**src/rtl/serial_add_sub_pkg.sv**
```systemverilog
// Shared types for the bit-serial add/subtract unit: FSM states, default width, index sizing.
package add_sub_pkg;

  typedef enum logic [1:0] {IDLE, RUN, DONE} state_t;

  localparam int DEFAULT_WIDTH = 4;

  function automatic int idx_w(input int w);
    return (w < 2) ? 1 : $clog2(w);
  endfunction

endpackage

```
**src/rtl/full_adder.sv**
```systemverilog
// One-bit full adder used as the serial slice; purely combinational, no backpressure.
module full_adder (
  input  logic A,
  input  logic B,
  input  logic Cin,
  output logic S,
  output logic Cout
);

  assign S    = A ^ B ^ Cin;
  assign Cout = (A & B) | (Cin & (A ^ B));

endmodule

```
**src/rtl/serial_add_sub.sv**
```systemverilog
// Bit-serial A+B / A-B, one bit per clock; done pulses WIDTH+1 cycles after an accepted start, start ignored while busy.
// Define SERIAL_ADD_SUB_OVF_EN to build the carry-into-MSB capture and signed overflow output.
module serial_add_sub
  import add_sub_pkg::*;
#(
  parameter int WIDTH = DEFAULT_WIDTH
) (
  input  logic             clk,
  input  logic             rst,
  input  logic             start,
  input  logic             sub,
  input  logic [WIDTH-1:0] A,
  input  logic [WIDTH-1:0] B,
  output logic             busy,
  output logic             done,
  output logic [WIDTH-1:0] S,
  output logic             cout,
  output logic             C3,
  output logic             V
);

  localparam int IW = idx_w(WIDTH);

  state_t           state_q;
  logic [IW-1:0]    idx_q;
  logic [WIDTH-1:0] a_q;
  logic [WIDTH-1:0] b_q;
  logic             carry_q;
  logic [WIDTH-1:0] s_q;
  logic             cout_q;
  logic             busy_q;
  logic             done_q;
  logic             sum_d;
  logic             carry_d;
  logic             last_bit;

  assign last_bit = (idx_q == IW'(WIDTH - 1));

  full_adder u_slice (
    .A    (a_q[idx_q]),
    .B    (b_q[idx_q]),
    .Cin  (carry_q),
    .S    (sum_d),
    .Cout (carry_d)
  );

  // B is stored pre-inverted and the carry seeded with sub, so subtraction is A + ~B + 1.
  always_ff @(posedge clk) begin
    if (rst) begin
      state_q <= IDLE;
      idx_q   <= '0;
      a_q     <= '0;
      b_q     <= '0;
      carry_q <= 1'b0;
      s_q     <= '0;
      cout_q  <= 1'b0;
      busy_q  <= 1'b0;
      done_q  <= 1'b0;
    end else begin
      case (state_q)
        IDLE, DONE: begin
          done_q <= 1'b0;
          if (start) begin
            a_q     <= A;
            b_q     <= B ^ {WIDTH{sub}};
            carry_q <= sub;
            idx_q   <= '0;
            busy_q  <= 1'b1;
            state_q <= RUN;
          end else begin
            state_q <= IDLE;
          end
        end
        RUN: begin
          s_q[idx_q] <= sum_d;
          carry_q    <= carry_d;
          idx_q      <= idx_q + IW'(1);
          if (last_bit) begin
            cout_q  <= carry_d;
            busy_q  <= 1'b0;
            done_q  <= 1'b1;
            state_q <= DONE;
          end
        end
        default: state_q <= IDLE;
      endcase
    end
  end

`ifdef SERIAL_ADD_SUB_OVF_EN
  logic c3_q;

  always_ff @(posedge clk) begin
    if (rst) begin
      c3_q <= 1'b0;
    end else if (state_q == RUN && last_bit) begin
      c3_q <= carry_q;
    end
  end

  assign C3 = c3_q;
  assign V  = c3_q ^ cout_q;
`else
  assign C3 = 1'b0;
  assign V  = 1'b0;
`endif

  assign busy = busy_q;
  assign done = done_q;
  assign S    = s_q;
  assign cout = cout_q;

endmodule

```
**config.mk**
```make
export PLATFORM = asap7
export DESIGN_NAME = serial_add_sub
export DESIGN_NICKNAME = d
export VERILOG_FILES = /design/src/rtl/serial_add_sub_pkg.sv /design/src/rtl/full_adder.sv /design/src/rtl/serial_add_sub.sv
export SDC_FILE = /design/constraint.sdc
export NUM_CORES = 1
export LEC_CHECK = 0
export ABC_AREA = 0
export ABC_CLOCK_PERIOD_IN_PS = 1190
export BUFFER_PORTS_ARGS = -buffer_cell BUFx2_ASAP7_75t_R
export CAP_MARGIN = 20
export CELL_PAD_IN_SITES_DETAIL_PLACEMENT = 1
export CELL_PAD_IN_SITES_GLOBAL_PLACEMENT = 1
export CORE_UTILIZATION = 47
export CORNER = WC
export DETAILED_ROUTE_END_ITERATION = 12
export MAX_ROUTING_LAYER = M5
export PLACE_DENSITY_LB_ADDON = 0.08
export RECOVER_POWER = 50
export SLEW_MARGIN = 5
export SYNTH_ARGS = -nofsm -noshare
export SYNTH_HDL_FRONTEND = slang
export SYNTH_SLANG_ARGS = --single-unit
```
**constraint.sdc**
```tcl
# times in ps, capacitances in fF
create_clock -name clk -period 1190 [get_ports clk]
set_clock_uncertainty 10 [all_clocks]
set_input_delay 238 -clock clk [delete_from_list [all_inputs] [get_ports clk]]
set_output_delay 238 -clock clk [all_outputs]
set_load 0.5 [all_outputs]
```
======== Word-level counts from Yosys, hierarchy flattened ========
Cells that the tools add are included.
word-level totals
  flip-flop bits (word level) ............. 20
  bits of input ports ..................... 12
  output and inout port bits .............. 9
operators by class
  $add $sub $neg .......................... 1
  order comparisons ....................... 2
  equal/unequal tests ..................... 5
  mux-type cells .......................... 19
  bitwise operators ....................... 6
  reductions and logical operators ........ 9
operator list
  cell                                                                          number
  1-bit 2-to-1 mux                                                              8
  2-bit one-hot mux with 2 select lines                                         2
  2-bit AND reduction                                                           4
  1-bit one-hot mux with 2 select lines                                         3
  1-bit binary-select mux with 2-bit select                                     2
  4-bit bitwise mux                                                             1
  2-bit equality test, second input constant                                    2
  2-bit 2-to-1 mux                                                              2
  2-bit != test, second input constant                                          2
  4-bit bitwise XOR                                                             1
  2-bit by 3-bit less-than comparator with 1-bit output, second input constant  1
  3-bit AND reduction                                                           1
  2-bit by 1-bit adder with 2-bit output, second input constant                 1
  1-bit bitwise AND                                                             2
  1-bit demux with 2-bit select                                                 1
  2-bit by 1-bit equality test with 1-bit output, second input constant         1
  2-bit by 1-bit >= comparator with 1-bit output, second input constant         1
  2-bit logical NOT                                                             1
  2-bit nonzero test                                                            1
  2-bit OR reduction                                                            1
  1-bit bitwise XOR                                                             2
  1-bit logical AND                                                             1
  1-bit OR                                                                      1

======== Longest topological paths before layout ========
Gate-level depths: netlist of run 1.
  word-level depth ........................ 6
  mapped depth ............................ 9
  gate-level depth less buffers ........... 7

======== Modules after synthesis ========
Synthesis of run 1 repeated with hierarchy kept, for this count alone.
unflattened totals
  cells, all modules ...................... 121
  area total of the unflattened synthesis .. 15.265 um^2
modules (own cells, without submodules)
  module          times used  cells each  area an instance (um^2)  sequential area each (um^2)
  serial_add_sub  1           118         14.915                   5.832
  full_adder      1           3           0.350                    0.000

======== Worst setup path before layout of run 1 ========
No wires, ideal clock.
  path type ............................... reg-to-reg
  from .................................... register idx_q[1]
  to ...................................... register s_q[2], in the netlist S[2]
  arrival time ............................ 500.0 ps
  data required time ...................... 1172.1 ps
  setup slack ............................. 672.1 ps
  cell stages (with the launch flop) ...... 9
  buffers on the path ..................... 1
  period minus slack after synthesis ...... 517.9 ps
  cell sequence ........................... DFFHQNx1 INVx1 OA211x2 AO21x1 FAx1 INVx1 OR5x1 OA211x2 BUFx6f
on the way
  word-level cells in the longest chain between the ends .. 5
  elaborated cells between the ends (all ways) .. 12
  classes of those cells .................. order compare: 2; mux: 7; bitwise: 2; reduce/logical: 1
ends and longest elaborated chain
  what                                                                                                       line                                    text
  start, declared                                                                                            serial_add_sub.sv:25                    logic [IW-1:0] idx_q;
  start signal, assigned                                                                                     serial_add_sub.sv:77                    idx_q <= idx_q + IW'(1);
  2-bit by 3-bit less-than comparator with 1-bit output (not written as such), or another cell as far along  serial_add_sub.sv:75                    s_q[idx_q] <= sum_d;
  1-bit logical AND (not written as such), or another cell as far along                                      serial_add_sub.sv:75
  1-bit 2-to-1 mux (not written as such) / 1-bit bitwise XOR (equally long branches)                         serial_add_sub.sv:75, full_adder.sv:10
  1-bit demux with 2-bit select / 1-bit bitwise XOR (equally long branches)                                  serial_add_sub.sv:75, full_adder.sv:10
  4-bit bitwise mux *                                                                                        serial_add_sub.sv:75
  end signal, assigned by index                                                                              serial_add_sub.sv:75
  end, declared                                                                                              serial_add_sub.sv:29                    logic [WIDTH-1:0] s_q;
Every way passes the cells marked *; elsewhere a longest branch is shown, timed or not. The select of a mux whose other input is x is not followed.
A chain may end at the register's enable or synchronous reset.

======== Worst setup path in the final report of run 1 ========
  from .................................... register idx_q[0]
  to ...................................... register s_q[2], in the netlist S[2]
The elaborated chain is that of the path after synthesis.

==> results of run 1 <==
-- where the power goes --
group,total [uW],leakage [uW],internal [uW],switching [uW]
Sequential,17.9,0.0541,16.8,0.991
Clock,6.47,0.00283,2.05,4.42
Combinational,6.13,0.134,3.21,2.79
-- cells in the mapped netlist (2+ instances only) --
cell type	count
AND4x1	4
BUFx2	10
NOR2x1	3
OR5x1	3
DFFHQNx1	20
OR2x2	3
INVx1	15
OA21x2	2
AOI21x1	3
NAND2x1	9
XOR2x2	2
XNOR2x2	2
BUFx6f	3
BUFx3	5
OA211x2	16
INVx2	2
AO21x1	3
AOI211x1	2
-- sequential cells by signal, indices dropped and copies added, names as in the netlist --
register	count
done	1
state_q	2
carry_q	1
b_q	4
idx_q	2
busy	1
cout	1
a_q	4
S	4
-- final cells by class --
class / instances / area share, %
Tie cell: 2 / 0.5199
Multi-Input combinational cell: 63 / 43.15
Tap cell: 42 / 7.279
Sequential cell: 20 / 34.66
Clock buffer: 3 / 1.300
Timing Repair Buffer: 18 / 7.799
Inverter: 18 / 5.286
-- metal layers --
metal | vias to the layer above | track usage [%] | wire length, um
M5 | 0 | 2.882 | 10
M2 | 519 | 13.50 | 109
M3 | 43 | 11.62 | 124
M1 | 402 | - | -
M7 | - | - | 0
M4 | 17 | 1.319 | 13
M6 | 0 | - | 0
-- worst min path at each step --
stage,from,endpoint,slack [ps],cells after the start
final,cout$_SDFFE_PP0P_,cout$_SDFFE_PP0P_,76,1
after global routing,S[3]$_SDFFE_PP0P_,S[3]$_SDFFE_PP0P_,81,1
after CTS,cout$_SDFFE_PP0P_,cout$_SDFFE_PP0P_,77,1
after detailed placement,cout$_SDFFE_PP0P_,cout$_SDFFE_PP0P_,76,1
after global placement,cout$_SDFFE_PP0P_,cout$_SDFFE_PP0P_,76,1
after floorplan,cout$_SDFFE_PP0P_,cout$_SDFFE_PP0P_,73,1
-- logic make-up after synthesis --
group,share of synthesized area [%]
and+or+nand+nor,17.28
DFF,36.56
adders and majority gates,1.280
buffers and inverters,17.28
xor gates and xnor gates,4.022
AOI/OAI and AO/OA,23.31
other,0.2742
-- per-stage QoR --
step                total power (uW)  cell area, sq um
floorplan                      24.55             15.99
global placement               24.63             16.66
detailed placement             24.71             16.66
CTS                            30.83             16.88
global route                   31.58             16.83
finish                         30.46             16.83
==> flow_summary.yaml, run 1 <==
logic_synthesis:
  asyncSetResetFlopFracSynth_pct: 0
  synth-seq-area-share_pct: 36.56
  yosysTopAreaCell: "DFFHQNx1"
  synth_warnings: 1
  netlist_area_sq_um: 15.95
  synth_flop_cell: "DFFHQNx1"
  synth.distinct_cells: 32
  yosys.area.top_type_share_pct: 36.56
  synth-seq-cells: 20
  syn_area_per_cell_sq_um: 0.1318
  netlist_instances: 121
  synth_area_leaders: "DFFHQNx1, OA211x2, NAND2x1"
timing:
  rsz0062_at_grt: "false"
  finalHoldViolations: 0
  tightest_slew_ps: 207.0
  fin_crit_sh_pct: 45.87
  finalWorstSetupSlack_ps: 644.2
  finalCriticalPeriod_ps: 545.8
  fin_tns_setup_ps: 0
  setup_violations: 0
  final_max_slew_viol_count: 0
  fmax_mhz: 1832
  slew_headroom_pct: 35.31
  timing.hold.ws_ps: 76.01
clock_tree:
  cts_hold_buf: 0
  cts_buffer_depth: 2
  clkTransAtPathRegs_ps: 49
  cts_tree: "done"
  postCtsSetupBuffers: 0
  clock_latency_ps: 67
  cts_root_buffer: "BUFx2"
  postCtsResizedCells: 0
  clock-sinks: 20
  cts_buffers: 3
  htree_levels: 1
grt:
  grt_pass1_vias: 1006
  grt_use_total_pct: 7.801
  gr-total-overflow: 0
  grt_max_degree: 17
  grt_pass1_wl_um: 452
setup_path:
  cp_top_family: "flip-flops"
  cp-end-kind: "register"
  worstPathCellList: "INVx1 -> OAI21x1 -> AO21x1 -> FAx1 -> INVx1 -> OR5x1 -> OA211x2"
  cp.required_ps: 1247
  startpoint: "idx_q[0]$_SDFFE_PP0P_"
  reg2reg_depth: 7
  rr_startpoint: "idx_q[0]$_SDFFE_PP0P_"
  rr_endpoint: "S[2]$_SDFFE_PP0P_"
  endpoint: "S[2]$_SDFFE_PP0P_"
  critical_path.slowest_cell: "DFFHQNx1"
  crit_fanout: 14
  cp.depth: 7
  crit_type: "reg -> reg"
  cp.arrival_ps: 603
  cp_common_cell: "INVx1"
  slowest_delay_ps: 156
  start_kind: "register"
  ff2ff_setup_slack_ps: 644
  critPathBufInv: 2
final_layout:
  fin_cells: 166
  multi_input_area_sq_um: 7.261
  finalNetCount: 139
  nFillCells: 236
  num_antenna_cells: 0
  drive_gt1_share_pct: 42.74
  area_growth_pct: 5.481
  final-seq-area_sq_um: 5.832
  final_util_pct: 51.36
  final_common_cell: "BUFx2"
  layout.cells.most_common_list: "BUFx2, DFFHQNx1, OA211x2"
drt:
  ant_nets: 0
  drc: 0
  dr_total_vias: 981
  routedWlPerCell_um: 1.560
  first_iter_violations: 41
  routed_via_density: 5.910
  first_pass_iters: 2
  drt_wl_total_um: 259
min_path:
  min_path_type: "reg -> reg"
floorplanning:
  rows: 21
  coreArea_sq_um: 32.76
  die_y_um: 7.825
  start_util_pct: 48.69
  die-area_sq_um: 61.23
  die_x_um: 7.825
  io_pins: 21
place:
  dp_hpwl_um: 193.6
  post-place-cells: 163
  gp_congestion: 0.5150
  dp_slack_ps: 652.2
  io_buffers: 18
power:
  pwr_density_cell_nw_per_um2: 1810
  worst_ir_drop_vdd_uv: 1022
  p_leak_uw: 0.1911
run:
  drv_cap: 0
outcome:
  outcome: "completed"
Power figures use the tool's default switching activity.
==> run 2, diff against run 1 <==
--- a/config.mk
+++ b/config.mk
@@ -6,12 +6,12 @@
 export NUM_CORES = 1
 export LEC_CHECK = 0
 export ABC_AREA = 0
-export ABC_CLOCK_PERIOD_IN_PS = 1190
+export ABC_CLOCK_PERIOD_IN_PS = 455
 export BUFFER_PORTS_ARGS = -buffer_cell BUFx2_ASAP7_75t_R
 export CAP_MARGIN = 20
 export CELL_PAD_IN_SITES_DETAIL_PLACEMENT = 1
 export CELL_PAD_IN_SITES_GLOBAL_PLACEMENT = 1
-export CORE_UTILIZATION = 47
+export CORE_UTILIZATION = 39
 export CORNER = WC
 export DETAILED_ROUTE_END_ITERATION = 12
 export MAX_ROUTING_LAYER = M5
==> constraint.sdc (replaced) <==
# times in ps, capacitances in fF
create_clock -name clk -period 455 [get_ports clk]
set_clock_uncertainty 10 [all_clocks]
set_input_delay 91 -clock clk [delete_from_list [all_inputs] [get_ports clk]]
set_output_delay 91 -clock clk [all_outputs]
set_load 0.5 [all_outputs]
==> flow_summary.yaml, run 2 (synthesis results as in run 1) <==
outcome:
  outcome: "finished, violations left"
  violations: "setup timing"
setup_path:
  cp-end-kind: "register"
  cp.required_ps: 511
  crit_fanout: 5
  slowest_delay_ps: 98
  cp_common_cell: "OA211x2"
  critical_path.slowest_cell: "DFFHQNx2"
  worstPathCellList: "BUFx6f -> NAND2x1 -> OA211x2 -> AO21x1 -> FAx1 -> INVx1 -> OR5x1 -> OA211x2"
  start_kind: "register"
  cp.arrival_ps: 541
  crit_type: "reg -> reg"
drt:
  ant_nets: 0
  drt_wl_total_um: 260
  dr_total_vias: 1009
  first_iter_violations: 37
  routed_via_density: 5.575
  first_pass_iters: 3
  drc: 0
  routedWlPerCell_um: 1.436
power:
  p_leak_uw: 0.2089
  pwr_density_cell_nw_per_um2: 4780
  worst_ir_drop_vdd_uv: 1192
  intPower_uw: 62.35
  seqPwrFrac_pct: 53.6
  comb_power_share_pct: 21.9
  swShare_pct: 26.65
  p_total_uw: 85.29
  p_sw_uw: 22.73
  power_frac_clock_pct: 24.5
timing:
  fin_crit_sh_pct: 106.5
  rsz0062_at_grt: "true"
  fmax_mhz: 2063
  tightest_slew_ps: 169.7
  finalHoldViolations: 0
  finalWorstSetupSlack_ps: -29.77
  setup_violations: 3
  fin_tns_setup_ps: -88.85
  final_max_slew_viol_count: 0
  finalCriticalPeriod_ps: 484.8
  slew_headroom_pct: 46.98
grt:
  grt_use_total_pct: 6.375
  grt_pass1_wl_um: 439
  gr-total-overflow: 0
  grt_pass1_vias: 1021
  grt_max_degree: 15
final_layout:
  layout.cells.most_common_list: "BUFx2, DFFHQNx1, OA211x2"
  nFillCells: 287
  finalNetCount: 149
  final-seq-area_sq_um: 5.847
  final_common_cell: "BUFx2"
  num_antenna_cells: 0
  drive_gt1_share_pct: 48.89
  area_growth_pct: 11.88
  fin_cells: 181
  multi_input_area_sq_um: 7.203
floorplanning:
  io_pins: 21
  start_util_pct: 40.66
  die-area_sq_um: 70.48
  die_y_um: 8.395
  die_x_um: 8.395
  rows: 23
  coreArea_sq_um: 39.23
clock_tree:
  cts_buffers: 3
  clock_latency_ps: 69
  clock-sinks: 20
  cts_tree: "done"
  clkTransAtPathRegs_ps: 56
  htree_levels: 1
  cts_buffer_depth: 2
  cts_root_buffer: "BUFx2"
  cts_hold_buf: 0
place:
  io_buffers: 18
  post-place-cells: 175
  gp_congestion: 0.5186
  dp_slack_ps: -35.59
  dp_hpwl_um: 196.7
min_path:
  min_path_type: "in -> reg"
run:
  drv_cap: 0
## run 2: cell count changes in the layout (fill, tap and decap cells not counted), sizes merged
cell,delta
BUF,+11
## run 2: metal layers
metal | wire length [um] | global-route usage [%] | up-vias
M7 | 0 | - | -
M6 | 0 | - | 0
M5 | 6 | 1.512 | 0
M4 | 12 | 1.261 | 13
M3 | 115 | 8.993 | 41
M2 | 125 | 12.12 | 532
M1 | - | - | 423
## run 2: path summary, 6_finish.rpt
check,from,end,slack (ps),cells after the start
max,idx_q[0]$_SDFFE_PP0P_,S[1]$_SDFFE_PP0P_,-30,8
min,rst,state_q[0]$_SDFFE_PP0P_,36,2
max reg2reg,idx_q[0]$_SDFFE_PP0P_,S[1]$_SDFFE_PP0P_,-30,8
min reg2reg,cout$_SDFFE_PP0P_,cout$_SDFFE_PP0P_,75,1
## run 2: critical path: cells and delay by family, from the launching register on
kind / cells / cell delay, ps
AO/OA/AOI/OAI: 3 / 151
adder cells (fa/ha/maj): 1 / 76
flip-flops: 1 / 98
buffers and inverters: 2 / 67
AND/OR/NAND/NOR: 2 / 79
## run 2: cell type report
class	instances	share of cell area, %
multi-input combinational	63	40.36
sequential	20	32.76
timing repair buffer	28	11.93
tap	46	7.516
inverter	18	5.065
clock buffer	4	1.879
tie	2	0.4902
## run 2: per-stage QoR
step	cell area (sq um)	utilization, %	hold slack, ps
6_report	17.85	45.48	35.61
5_1_grt	17.85	45.48	34.74
4_1_cts	17.96	45.78	35.53
3_5_place_dp	17.38	44.30	77.09
3_3_place_gp	17.38	44.30	75.79
2_1_floorplan	16.07	-	72.67
## run 2: power by group through the flow
stage	Clock, uW	Sequential (uW)	Combinational, uW
after floorplan	0	47.3	16.7
after global placement	0	47.8	17.9
after detailed placement	0	47.8	17.9
after CTS	21.3	45.8	19.0
after global routing	22.2	45.9	19.8
final	20.9	45.7	18.7
## run 2: timing repair
| item | 4_1_cts | 5_1_grt |
|---|---|---|
| pin swaps | 5 | 2 |
| setup endpoints to repair | 4 | 4 |
| cloned | 0 | 0 |
| setup buffers | 3 | 0 |
| resized for setup | 2 | 0 |
==> run 3, diff against run 2 <==
--- a/config.mk
+++ b/config.mk
@@ -11,8 +11,9 @@
 export CAP_MARGIN = 20
 export CELL_PAD_IN_SITES_DETAIL_PLACEMENT = 1
 export CELL_PAD_IN_SITES_GLOBAL_PLACEMENT = 1
-export CORE_UTILIZATION = 39
+export CORE_UTILIZATION = 41
 export CORNER = WC
+export CTS_BUF_LIST = BUFx4_ASAP7_75t_R
 export DETAILED_ROUTE_END_ITERATION = 12
 export MAX_ROUTING_LAYER = M5
 export PLACE_DENSITY_LB_ADDON = 0.08
==> flow_summary.yaml, run 3 (synthesis results as in run 1) <==
drt:
  first_iter_violations: 30
  drt_wl_total_um: 274
  routedWlPerCell_um: 1.539
  dr_total_vias: 1050
  ant_nets: 0
  first_pass_iters: 3
  routed_via_density: 5.899
  drc: 0
clock_tree:
  cts_root_buffer: "BUFx4"
  cts_tree: "done"
  clock-sinks: 20
  cts_buffer_depth: 2
  cts_buffers: 3
  clkTransAtPathRegs_ps: 33
  clock_latency_ps: 74
  htree_levels: 1
  cts_hold_buf: 0
outcome:
  violations: "setup timing"
  outcome: "finished, violations left"
setup_path:
  cp-end-kind: "register"
  crit_fanout: 5
  start_kind: "register"
  crit_type: "reg -> reg"
  cp.arrival_ps: 541
  cp.required_ps: 515
power:
  p_total_uw: 86.44
  worst_ir_drop_vdd_uv: 1238
  pwr_density_cell_nw_per_um2: 4820
  p_leak_uw: 0.2119
floorplanning:
  start_util_pct: 43.24
  die_y_um: 8.237
  die-area_sq_um: 67.85
  coreArea_sq_um: 36.89
  die_x_um: 8.237
  rows: 22
  io_pins: 21
timing:
  fin_tns_setup_ps: -68.33
  rsz0062_at_grt: "true"
  slew_headroom_pct: 56.20
  finalWorstSetupSlack_ps: -26.80
  finalHoldViolations: 0
  fmax_mhz: 2076
  finalCriticalPeriod_ps: 481.8
  setup_violations: 3
  tightest_slew_ps: 140.2
  fin_crit_sh_pct: 105.9
  final_max_slew_viol_count: 0
  timing.hold.ws_ps: 38.74
grt:
  grt_pass1_vias: 1069
  gr-total-overflow: 0
  grt_pass1_wl_um: 473
  grt_use_total_pct: 7.138
  grt_max_degree: 15
final_layout:
  area_growth_pct: 12.43
  layout.cells.most_common_list: "BUFx2, DFFHQNx1, OA211x2"
  nFillCells: 257
  finalNetCount: 149
  num_antenna_cells: 0
  final_common_cell: "BUFx2"
  drive_gt1_share_pct: 50.00
run:
  drv_cap: 0
min_path:
  min_path_type: "in -> reg"
place:
  dp_hpwl_um: 205.8
  io_buffers: 18
  gp_congestion: 0.5185
[run 3: changes by cell type in the layout (fill, tap and decap cells not counted), sizes merged]
cell | previous run | this run
BUF | 32 | 31
[run 3: final cells by class]
class	instances	area, sq um	share of cell area (%)
clock buffer	3	0.3062	1.707
inverter	18	0.9040	5.041
multi-input combinational	63	7.377	41.14
sequential	20	5.847	32.60
tap	44	1.283	7.154
tie	2	0.08748	0.4878
timing repair buffer	28	2.129	11.87
[run 3: routing by layer]
metal | global-route usage [%] | routed length [um] | share of wire [%] | vias to the layer above
M1 | - | - | - | 422
M2 | 11.92 | 120 | 44 | 576
M3 | 10.61 | 127 | 46 | 37
M4 | 2.027 | 16 | 5.8 | 15
M5 | 2.191 | 10 | 3.6 | 0
M6 | - | 0 | 0 | 0
M7 | - | 0 | 0 | -
[run 3: worst paths after layout]
kind,start,end,slack (ps),cells past startpoint
setup / recovery,idx_q[0]$_SDFFE_PP0P_,S[2]$_SDFFE_PP0P_,-27,8
hold / removal,rst,done$_SDFFE_PP0P_,39,2
setup reg to reg,idx_q[0]$_SDFFE_PP0P_,S[2]$_SDFFE_PP0P_,-27,8
hold reg to reg,S[3]$_SDFFE_PP0P_,S[3]$_SDFFE_PP0P_,76,1
[run 3: power breakdown]
group / leakage, uW / internal (uW) / switching, uW / total, uW
registers: 0.0546 / 44.2 / 1.55 / 45.8
logic: 0.152 / 10.2 / 9.18 / 19.5
clock network: 0.00495 / 9.36 / 11.8 / 21.1
total: 0.212 / 63.7 / 22.5 / 86.4
[run 3: what timing repair did]
action / CTS / global route
setup buffers: 3 / 1
gates resized for setup: 3 / 1
endpoints found under the setup margin: 4 / 4
pin swaps: 1 / 6
[run 3: through the flow]
step	area, sq um	std cells	utilization, %	setup slack (ps)
floorplan	16.07	122	-	-52.08
global placement	17.32	173	46.96	-27.46
detailed placement	17.32	173	46.96	-38.39
CTS	17.95	179	48.66	-21.35
global route	17.93	178	48.62	-38.48
finish	17.93	178	48.62	-26.80
[run 3: worst max-delay path, cell delays in order, from the launching register on]
cell	delay (ps)
DFFHQNx2	91
BUFx6f	34
NAND2x2	12
OA211x2	53
AO21x1	41
FAx1	73
INVx1	34
OR5x1	73
OA211x2	55
